**config.mk**
```make
export PLATFORM = asap7
export DESIGN_NAME = debounce_multi
export DESIGN_NICKNAME = d
export VERILOG_FILES = /design/src/rtl/debounce_multi.sv
export SDC_FILE = /design/constraint.sdc
export NUM_CORES = 1
export LEC_CHECK = 0
export BUFFER_PORTS_ARGS = -buffer_cell BUFx4_ASAP7_75t_R
export CORE_MARGIN = 0.5
export CORE_UTILIZATION = 60
export CORNER = TC
export DETAILED_ROUTE_END_ITERATION = 16
export GPL_TIMING_DRIVEN = 0
export PLACE_DENSITY = 0.87
export SYNTH_ARGS = -nofsm -noshare
export SYNTH_HDL_FRONTEND = slang
export SYNTH_SLANG_ARGS = --single-unit
export TNS_END_PERCENT = 5
```
**constraint.sdc**
```tcl
# times in ps, capacitances in fF
create_clock -name clk -period 1450 [get_ports clk]
set_input_delay 290 -clock clk [delete_from_list [all_inputs] [get_ports clk]]
set_output_delay 290 -clock clk [all_outputs]
set_load 0.5 [all_outputs]
```
**src/rtl/debounce_multi.sv**
```systemverilog
// Multi-channel button conditioner: two-flop synchroniser, stability-counter
// debounce, registered rise/fall strobes and an auto-repeat press strobe.
module debounce_multi #(
  parameter int N_CH          = 4,
  parameter int STABLE_CYCLES = 50000,
  parameter int REPEAT_DELAY  = 25000000,
  parameter int REPEAT_RATE   = 5000000
) (
  input  logic            clk,
  input  logic            rst,
  input  logic            repeat_en,
  input  logic [N_CH-1:0] btn_raw,
  output logic [N_CH-1:0] btn_state,
  output logic [N_CH-1:0] rise_pulse,
  output logic [N_CH-1:0] fall_pulse,
  output logic [N_CH-1:0] press_pulse
);

  localparam int SW      = (STABLE_CYCLES > 1) ? $clog2(STABLE_CYCLES) : 1;
  localparam int REP_MAX = (REPEAT_DELAY > REPEAT_RATE) ? REPEAT_DELAY : REPEAT_RATE;
  localparam int RW      = (REP_MAX > 1) ? $clog2(REP_MAX) : 1;

  localparam logic [SW-1:0] STAB_LAST  = SW'(STABLE_CYCLES - 1);
  localparam logic [RW-1:0] DELAY_LAST = RW'(REPEAT_DELAY - 1);
  localparam logic [RW-1:0] RATE_LAST  = RW'(REPEAT_RATE - 1);

  typedef enum logic [1:0] {
    REP_IDLE,
    REP_WAIT,
    REP_RUN
  } rep_state_e;

  logic [N_CH-1:0] sync0;
  logic [N_CH-1:0] sync1;

  always_ff @(posedge clk or posedge rst) begin
    if (rst) begin
      sync0 <= '0;
      sync1 <= '0;
    end else begin
      sync0 <= btn_raw;
      sync1 <= sync0;
    end
  end

  for (genvar i = 0; i < N_CH; i++) begin : g_ch
    logic          state_q;
    logic          rise_q;
    logic          fall_q;
    logic          press_q;
    logic [SW-1:0] stab_cnt;
    logic          mismatch;
    logic          toggle;
    logic          rise_tog;
    logic          fall_tog;

    rep_state_e    rep_state;
    rep_state_e    rep_state_nx;
    logic [RW-1:0] rep_cnt;
    logic [RW-1:0] rep_cnt_nx;
    logic          rep_strobe;

    // A toggle needs STABLE_CYCLES strictly consecutive disagreeing samples.
    assign mismatch = (sync1[i] != state_q);
    assign toggle   = mismatch && (stab_cnt == STAB_LAST);
    assign rise_tog = toggle && !state_q;
    assign fall_tog = toggle && state_q;

    always_ff @(posedge clk or posedge rst) begin
      if (rst) begin
        stab_cnt <= '0;
        state_q  <= 1'b0;
        rise_q   <= 1'b0;
        fall_q   <= 1'b0;
        press_q  <= 1'b0;
      end else begin
        if (!mismatch || toggle) begin
          stab_cnt <= '0;
        end else begin
          stab_cnt <= stab_cnt + 1'b1;
        end
        if (toggle) begin
          state_q <= ~state_q;
        end
        rise_q  <= rise_tog;
        fall_q  <= fall_tog;
        press_q <= rise_tog | rep_strobe;
      end
    end

    always_ff @(posedge clk or posedge rst) begin
      if (rst) begin
        rep_state <= REP_IDLE;
        rep_cnt   <= '0;
      end else begin
        rep_state <= rep_state_nx;
        rep_cnt   <= rep_cnt_nx;
      end
    end

    // Release or losing the enable wins over a strobe due on the same edge.
    always_comb begin
      rep_state_nx = rep_state;
      rep_cnt_nx   = rep_cnt;
      rep_strobe   = 1'b0;
      case (rep_state)
        REP_IDLE: begin
          rep_cnt_nx = '0;
          if (rise_tog && repeat_en) begin
            rep_state_nx = REP_WAIT;
          end
        end
        REP_WAIT: begin
          if (!repeat_en || fall_tog || !state_q) begin
            rep_state_nx = REP_IDLE;
            rep_cnt_nx   = '0;
          end else if (rep_cnt == DELAY_LAST) begin
            rep_strobe   = 1'b1;
            rep_cnt_nx   = '0;
            rep_state_nx = REP_RUN;
          end else begin
            rep_cnt_nx = rep_cnt + 1'b1;
          end
        end
        REP_RUN: begin
          if (!repeat_en || fall_tog || !state_q) begin
            rep_state_nx = REP_IDLE;
            rep_cnt_nx   = '0;
          end else if (rep_cnt == RATE_LAST) begin
            rep_strobe = 1'b1;
            rep_cnt_nx = '0;
          end else begin
            rep_cnt_nx = rep_cnt + 1'b1;
          end
        end
        default: begin
          rep_state_nx = REP_IDLE;
          rep_cnt_nx   = '0;
        end
      endcase
    end

    assign btn_state[i]   = state_q;
    assign rise_pulse[i]  = rise_q;
    assign fall_pulse[i]  = fall_q;
    assign press_pulse[i] = press_q;
  end

endmodule

```
==> run metrics, run 1 <==
Yosys top cell area share=0.529; Max H-tree Level=4; post-synthesis cell count=895; top cells by area, synth=DFFASRHQNx1 (53%), AND3x1 (8.7%), XOR2x2 (5.1%), NAND2x1 (4.3%), OAI21x1 (3.8%); Layout Nets=around 1100; Worst R2R Start=g_ch[3].rep_cnt[0]$_DFF_PP0_; initial DRC count=~180; total die area=roughly 270 sq um; first-pass iteration count of the detailed router=5; post-DP HPWL=1590 um; skew final=6.87 ps; P&R area growth vs syn=14.8%; Slew Viols, Final=0; Synth cell types=28; Fill cells=1073; Final Critical Period=between 500 and 600 ps; GRT Total Usage=0.106; starting density of the core=0.610; Reg2Reg Capture Point=g_ch[3].rep_cnt[24]$_DFF_PP0_; Reg2Reg Depth=7; Design Area, Final=around 160 sq um; Slowest cell on crit path=DFFASRHQNx1; Longest Clk Path Bufs=2; Core Util, Final=0.701; Root Buffer=BUFx4; Ports=23; reg2reg setup slack=approximately 1000 ps; Worst Max-Slew Pin Slew=approximately 80 ps; post-DR vias/cell=just over 7; clock sinks=approximately 200; Leak=between 100 and 150 nW; startpoint types=register; Placed Area=156 sq um; FMAX=between 1.5 and 2 GHz; Rows=56; outcome=completed; final hold viol count=0; largest net degree at the start of global routing=56; final worst-path cycle share=0.367; Num CTS Buffers=17; total grt overflow=0; Ys Warns=1; final wirelength=2220 um; gpl congestion=between 0.5 and 0.6; Total Neg Setup Slack=0 ps; Clk pin slew, worst setup/hold paths=just under 20 ps; leading area contributor after synthesis=DFFASRHQNx1; Mapped Area=roughly 140 sq um; Via Count=8984; area of the multi-input gates=just over 60 sq um; ant diodes=0; most frequent cells in the layout=DFFASRHQNx1 (196), TIEHIx1 (196), AND3x1 (140), NAND2x1 (69), INVx1 (65); Post-synth top flop=DFFASRHQNx1; total power=between 200 and 250 uW; final setup fails=0; DRC=0; Worst Hold Class=reg2reg; synthesized area per cell=around 0.16 sq um; first-pass GRT wire length=3780 um; worst-path fanout max=5; IR drop worst, VDD=roughly 1200 uV; CTS tree=built; Port Buffers=22; FF/Latch Area=around 74 sq um; hold wc startpoint=sync0[2]$_DFF_PP0_; die height=~16 um; crit path cell chain=INVx1, BUFx2, BUFx4; cts repair resizes=0; Final ANT Viol Nets=0; die width=roughly 16 um; CP arrival=243 ps; fraction of registers with async set/reset=1.00; Max Cap Violations=0; routed len/inst=roughly 1.8 um; Core Box Area=230 sq um; Slew headroom=0.743; Clk Latency, worst-skew pair=~87 ps; Req. time, crit path=around 1200 ps; vias in the first global route=between 8000 and 9000; Worst Hold Path Cells=1; critical path endpoint category=output port; critical path's largest stage delay=approximately 83 ps; power density cells=1360 nW/um^2; share of layout cells above drive strength 1=0.220; Seq/Total Area, Yosys=0.529; hold path endpoint=sync1[2]$_DFF_PP0_; register bit total from synthesis=about 200; Post-CTS Hold Buffers=0; postcts setup bufs=0; WS Path Type=reg2out; RSZ-0062 raised after global routing=no
cell type report:
type / count / area share
Timing Repair Buffer: 26 / 0.0248
Multi-Input combinational cell: 598 / 0.377
Clock buffer: 18 / 0.0213
Clock inverter: 14 / 0.00922
Buffer: 34 / 0.0155
Tie cell: 196 / 0.0531
Inverter: 66 / 0.0182
Tap cell: 112 / 0.0202
Sequential cell: 196 / 0.461
cells in the mapped netlist (5+ instances only):
cell / count
BUFx2: 33
OR3x1: 55
OR4x1: 27
AO21x1: 9
INVx1: 66
XNOR2x2: 13
DFFASRHQNx1: 196
OR2x2: 33
NOR3x1: 5
NOR2x1: 23
NAND2x1: 69
OR5x1: 29
AND2x2: 51
AND3x1: 140
XOR2x2: 45
OA211x2: 11
AND5x1: 7
AND4x1: 20
OA21x2: 5
OAI21x1: 46
state kept, by name, summed over array words and instances, names as in the netlist:
name and cells:
g_ch.rep_cnt 100, g_ch.stab_cnt 64, g_ch.rep_state 8, g_ch.fall_q 4, g_ch.press_q 4, g_ch.rise_q 4, g_ch.state_q 4, sync0 4
sync1 4
worst max-delay path by stage:
stage	startpoint	endpoint	slack, ps	depth (start not counted)
after floorplan	rst	g_ch[0].fall_q$_DFF_PP0_	623	1
after global placement	rst	g_ch[2].rep_cnt[13]$_DFF_PP0_	463	2
after detailed placement	repeat_en	g_ch[3].rep_cnt[16]$_DFF_PP0_	916	6
after CTS	g_ch[3].state_q$_DFFE_PP0P_	btn_state[3]	914	3
after global routing	g_ch[3].state_q$_DFFE_PP0P_	btn_state[3]	908	3
final	g_ch[3].state_q$_DFFE_PP0P_	btn_state[3]	917	3
cells by family after synthesis:
kind of cell           synth area share
AND/OR/NAND/NOR                   0.303
AO/OA/AOI/OAI                    0.0639
buffers and inverters            0.0383
flip-flops                        0.529
XOR/XNOR                         0.0662
other                          0.000311
metrics by stage:
step	hold WS, ps	instances	setup WS, ps
finish	43.7	1260	917
global route	46.8	1260	908
CTS	43.9	1260	914
detailed placement	48.0	1228	916
global placement	46.9	1224	463
floorplan	46.6	1090	623
critical path: cells and delay by family (launching register included):
family	cells	cell delay, ps
buf+inv	3	73
flops	1	83
metal layers:
metal,up-vias,global-route usage,wire length [um]
M7,-,0,0
M4,32,0.0243,181
M5,0,0.0178,23
M6,0,0,0
M3,487,0.228,1220
M2,5085,0.249,790
M1,3380,-,-
report_power, final:
| group | internal, mW | leakage (nW) | switching [mW] |
|---|---|---|---|
| sequential | 0.0898 | 27.9 | 0.00129 |
| combinational | 0.00373 | 78.5 | 0.00873 |
| clock | 0.0539 | 6.62 | 0.0612 |
Power figures use the tool's default switching activity.
==> run 2, diff against run 1 <==
CORE_UTILIZATION = 57   (was 60)
clock period = 478 ps   (was 1450 ps; I/O delays follow)
==> run 2 against run 1 <==
  * Clock power grew to 3.1 times the previous value
  * First-iteration DRC count grew 53%
  * Cell count grew 0.24%
  * Via count grew 0.92%
  * Wire length shrank 0.86%
  * Largest cell class unchanged
  * Critical path depth grew 4
  * Critical path type is now reg2reg
  * Combinational power grew to 2.9 times the previous value
  * Critical endpoint is now g_ch[3].rep_cnt[24]$_DFF_PP0_
  * Highest routed layer unchanged
  * Flip-flop and latch count is the same
  * Non-clock buffer count shrank 1
  * Die area grew 4.9%
  * Worst hold slack lost 29 ps
==> run metrics, run 2 (same netlist as run 1, synthesis figures left out) <==
wire length on M2=807 um (+2.2%); Worst Hold Path Cells=1 (unchanged); Longest Clk Path Bufs=2 (unchanged); Req. time, crit path=543 ps (-617 ps); Via Count=9067 (+0.92%); Regs by FF count=g_ch.rep_cnt: 100 flops, g_ch.stab_cnt: 64 flops, g_ch.rep_state: 8 flops; Clk Latency, worst-skew pair=87 ps (about the same); post-DR vias/cell=7.18 (+0.68%); NetSw=206 uW (+190%); Worst Hold Class=in2reg; power density cells=4160 nW/um^2 (+210%); Max H-tree Level=4 (unchanged); ant diodes=0 (unchanged); IR drop worst, VDD=2590 uV (+120%); Clk pwr share=0.532 (+0.006); Root Buffer=BUFx4; P&R area growth vs syn=14.5%; Core Box Area=245 sq um (+6.5%); CP arrival=474 ps (+231 ps); starting density of the core=0.573 (-0.0373); CP Depth=7 (+4); Worst Hold Margin=14.6 ps (-29.1 ps); critical path endpoint category=register; largest net degree at the start of global routing=69 (+23%); M3 WL=1170 um (-4.3%); startpoint types=register; cts repair resizes=0 (unchanged); Rows=58 (+3.6%); post-DP HPWL=1580 um (-0.81%); total grt overflow=0 (unchanged); CP dominant cell by count=OR5x1; share of layout cells above drive strength 1=0.219 (-0.000680); max reg flops=100 (unchanged); Slew headroom=0.615 (-0.129); gpl congestion=0.554 (+4.5%); final worst-path cycle share=0.856; Pint=463 uW (+210%); Sw Share=0.308 (-0.0169); FF/Latch Area=74.3 sq um (unchanged); Top Metal Used=M5; Final Critical Period=about 400 ps; final wirelength=2200 um (-0.86%); Seq pwr share=0.413 (-0.004); critical path's largest stage delay=77 ps (-6 ps); Clk pin slew, worst setup/hold paths=21 ps (about the same); final hold viol count=0 (unchanged); Max Cap Violations=0 (unchanged); Fill cells=1192 (+11%); RSZ-0062 raised after global routing=no; area of the multi-input gates=60.8 sq um (unchanged); outcome=completed; Comb power frac=0.055 (-0.002); Reg with most FFs=g_ch.rep_cnt; Final ANT Viol Nets=0 (unchanged); Reg2Reg Depth=7 (unchanged); vias in the first global route=8380 (-0.37%); postcts setup bufs=0 (unchanged); die width=16.7 um (+2.4%); Layout Nets=1141 (-0.088%); Post-CTS Hold Buffers=0 (unchanged); final setup fails=0 (unchanged); CTS tree=built; clock sinks=196 (unchanged); GRT Total Usage=0.0987 (-0.00716); FMAX=2.44 GHz; Leak=113 nW (-0.37%); routed len/inst=1.74 um (-1.1%); crit path cell chain=OR5x1, OR5x1, BUFx2, OR3x1, OR5x1, XOR2x2, AND2x2; first-pass iteration count of the detailed router=4 (-1); Ports=23 (unchanged); skew final=7.67 ps (+0.803 ps); DRC=0 (unchanged); total die area=279 sq um (+4.9%); cell family with most CP delay=simple AND/OR/NAND/NOR gates; initial DRC count=277 (+53%); first-pass GRT wire length=3750 um (-0.64%); Slowest cell on crit path=DFFASRHQNx1; CP Buf/Inv Count=1 (-2); Total Neg Setup Slack=0 ps (unchanged); worst-path fanout max=9 (+4); Num CTS Buffers=17 (unchanged); WS Path Type=reg2reg; Worst Max-Slew Pin Slew=123 ps (+41.1 ps); Core Util, Final=0.656 (-0.0442); total power=669 uW (+210%); DR WL M4=194 um (+7.2%); Slew Viols, Final=0 (unchanged); Port Buffers=22 (unchanged); most frequent cells in the layout=DFFASRHQNx1 (196), TIEHIx1 (196), AND3x1 (140), NAND2x1 (69), INVx1 (65); die height=16.7 um (+2.4%)
-- run 2: per-layer routing --
metal,up-vias,GRT usage
M7,-,0
M6,0,0
M5,0,0.0162
M4,31,0.0211
M3,501,0.205
M2,5157,0.244
M1,3378,-
-- run 2: final cells by class --
type | instances | share of cell area
inverter | 66 | 0.0183
multi-input combinational | 598 | 0.378
clock inverter | 10 | 0.00553
clock buffer | 22 | 0.0248
tap | 116 | 0.0210
sequential | 196 | 0.462
timing repair buffer | 25 | 0.0221
buffer | 34 | 0.0155
tie | 196 | 0.0533
-- run 2: power by group through the flow --
stage	clock network [mW]	registers [mW]	logic (mW)
global placement	0	0.284	0.0321
global route	0.373	0.276	0.0393
CTS	0.360	0.277	0.0362
finish	0.356	0.277	0.0366
detailed placement	0	0.284	0.0362
floorplan	0	0.284	0.0281
-- run 2: per-stage QoR --
step | setup slack [ps] | instance area [sq um] | cells
2_1_floorplan | 95.5 | 149 | 1090
3_3_place_gp | 21.6 | 155 | 1228
3_5_place_dp | 78.0 | 156 | 1231
4_1_cts | 71.0 | 161 | 1263
5_1_grt | 58.7 | 161 | 1263
6_report | 68.8 | 161 | 1263
-- run 2: path summary, 6_finish.rpt --
kind                                              start                              to  slack (ps)
max                        g_ch[3].rep_cnt[0]$_DFF_PP0_   g_ch[3].rep_cnt[24]$_DFF_PP0_          69
min                                          btn_raw[2]              sync0[2]$_DFF_PP0_          15
max reg2reg                g_ch[3].rep_cnt[0]$_DFF_PP0_   g_ch[3].rep_cnt[24]$_DFF_PP0_          69
min reg2reg                          sync0[3]$_DFF_PP0_              sync1[3]$_DFF_PP0_          46
max in group asynchronous                           rst   g_ch[2].rep_cnt[16]$_DFF_PP0_         318
min in group asynchronous                           rst  g_ch[1].stab_cnt[13]$_DFF_PP0_          19
-- run 2: worst reg2reg max path: stages, from the launching register on --
cell and delay, ps:
DFFASRHQNx1 77, OR5x1 61, OR5x1 51, BUFx2 33
OR3x1 51, OR5x1 59, XOR2x2 37, AND2x2 19
==> run 3, diff against run 2 <==
CTS_BUF_LIST = BUFx8_ASAP7_75t_R BUFx16f_ASAP7_75t_R   (was not set)
CTS_CLUSTER_DIAMETER = 40   (was not set)
==> run 3 against run 2 <==
  * Clock skew fell by 0.85 ps
  * Global-route usage rose by 0.15 points
  * Highest routed layer unchanged
  * Cell count did not move
  * Total power rose by 13%
  * Largest power group unchanged
  * Critical endpoint unchanged
  * Wire length rose by 2.5%
  * Via count rose by 0.15%
  * Sequential share of layout area fell by 0.44 points
  * Clock power rose by 25%
  * Count of clock-buffer cells in the layout fell by 5
  * Die area did not move
  * First-iteration DRC count fell by 1.4%
==> run metrics, run 3 (same netlist as run 1, synthesis figures left out) <==
outcome=completed; total grt overflow=0 (unchanged); max reg flops=100 (unchanged); worst-path fanout max=9 (unchanged); Regs by FF count=g_ch.rep_cnt: 100 flops, g_ch.stab_cnt: 64 flops, g_ch.rep_state: 8 flops; P&R area growth vs syn=15.6%; NetSw=227 uW (+9.9%); power density cells=4670 nW/um^2 (+12%); Clk pwr share=0.586 (+0.054); reg2reg setup slack=69 ps (about the same); WS Path Type=reg2reg; final hold viol count=0 (unchanged); Comb power frac=0.048 (-0.007); clock sinks=196 (unchanged); vias in the first global route=8427 (+0.56%); CTS tree=built; final wirelength=2250 um (+2.5%); postcts setup bufs=0 (unchanged); IR drop worst, VDD=4600 uV (+77%); Slew headroom=0.591 (-0.0236); Clk pin slew, worst setup/hold paths=16 ps (-5 ps); most frequent cells in the layout=DFFASRHQNx1 (196), TIEHIx1 (196), AND3x1 (140), NAND2x1 (69), INVx1 (68); Core Box Area=245 sq um (unchanged); Layout Nets=1141 (unchanged); largest net degree at the start of global routing=69 (unchanged); cts repair resizes=0 (unchanged); Rows=58 (unchanged); Max Cap Violations=0 (unchanged); Ports=23 (unchanged); skew final=6.82 ps (-0.847 ps); total die area=279 sq um (unchanged); Leak=115 nW (+2.4%); starting density of the core=0.573 (unchanged); die width=16.7 um (unchanged); die height=16.7 um (unchanged); Root Buffer=BUFx8; post-DR vias/cell=7.19 (+0.15%); Final ANT Viol Nets=0 (unchanged); CP arrival=466 ps (-8 ps); RSZ-0062 raised after global routing=no; Design Area, Final=163 sq um (+0.97%); Post-CTS Hold Buffers=0 (unchanged); Worst Max-Slew Pin Slew=131 ps (+7.54 ps); post-DP HPWL=1580 um (unchanged); Max H-tree Level=4 (unchanged); DRC=0 (unchanged); Worst Hold Margin=23.7 ps (+9.08 ps); Port Buffers=22 (unchanged); GRT Total Usage=0.100 (+0.00146); M3 usage=0.209 (+0.00385); Clk Latency, worst-skew pair=80 ps (-8 ps); Placed Area=156 sq um (unchanged); Core Util, Final=0.663 (+0.00636); Worst Hold Class=in2reg; Sw Share=0.299 (-0.00970); first-pass iteration count of the detailed router=4 (unchanged); most used routing layer in global routing=M2; ant diodes=0 (unchanged); M4 global-route usage=0.0204 (-0.000699); Reg with most FFs=g_ch.rep_cnt; gpl congestion=0.554 (unchanged); Num CTS Buffers=17 (unchanged); share of layout cells above drive strength 1=0.216 (-0.00262); Total Neg Setup Slack=0 ps (unchanged); M2 GRT Util=0.245 (+0.00135); Slew Viols, Final=0 (unchanged); area of the multi-input gates=60.8 sq um (unchanged); Longest Clk Path Bufs=2 (unchanged); routed len/inst=1.78 um (+2.5%); Via Count=9081 (+0.15%); first-pass GRT wire length=3790 um (+0.99%); FF/Latch Area=74.3 sq um (unchanged); startpoint types=register; FMAX=2.45 GHz (+0.12%); Seq pwr share=0.366 (-0.047); final worst-path cycle share=0.855 (-0.00101); Fill cells=1160 (-2.7%); final setup fails=0 (unchanged); initial DRC count=273 (-1.4%); Final Critical Period=409 ps (-0.484 ps); critical path endpoint category=register; Req. time, crit path=535 ps (-8 ps); Pint=533 uW (+15%)
run 3: worst max-delay path, stage by stage, from the launching register on:
cell and delay (ps):
DFFASRHQNx1 76, OR5x1 61, OR5x1 51, BUFx2 33, OR3x1 50, OR5x1 58
XOR2x2 37, AND2x2 20
run 3: per-layer routing:
layer  routed length [um]  share of wire
M7                      0              0
M6                      0              0
M5                     30          0.013
M4                    206          0.091
M3                   1210           0.54
M2                    804           0.36
run 3: cell type report:
type	count	share of cell area
Sequential cell	196	0.457
Multi-Input combinational cell	598	0.374
Tie cell	196	0.0528
Clock buffer	17	0.0327
Timing Repair Buffer	25	0.0219
Tap cell	116	0.0208
Inverter	66	0.0181
Buffer	34	0.0153
Clock inverter	15	0.00700
run 3: per-stage QoR:
stage	power (mW)	setup WS, ps	instances
floorplan	0.312	95.5	1090
detailed placement	0.320	78.0	1231
CTS	0.762	71.5	1263
global route	0.780	60.3	1263
global placement	0.316	21.6	1228
finish	0.760	69.3	1263
run 3: path summary, 6_finish.rpt:
kind	from	endpoint	cells past startpoint
worst max-delay path	g_ch[3].rep_cnt[0]$_DFF_PP0_	g_ch[3].rep_cnt[24]$_DFF_PP0_	7
worst min-delay path	btn_raw[2]	sync0[2]$_DFF_PP0_	1
worst max register to register	g_ch[3].rep_cnt[0]$_DFF_PP0_	g_ch[3].rep_cnt[24]$_DFF_PP0_	7
worst min register to register	sync0[0]$_DFF_PP0_	sync1[0]$_DFF_PP0_	1
max in group asynchronous	rst	g_ch[1].rep_cnt[21]$_DFF_PP0_	4
min in group asynchronous	rst	g_ch[1].stab_cnt[10]$_DFF_PP0_	2
run 3: power by group through the flow:
stage               Sequential [mW]  Combinational (mW)  Clock, mW
floorplan                     0.284              0.0281          0
global placement              0.284              0.0321          0
detailed placement            0.284              0.0362          0
CTS                           0.278              0.0361      0.448
global route                  0.278              0.0393      0.462
finish                        0.278              0.0366      0.445
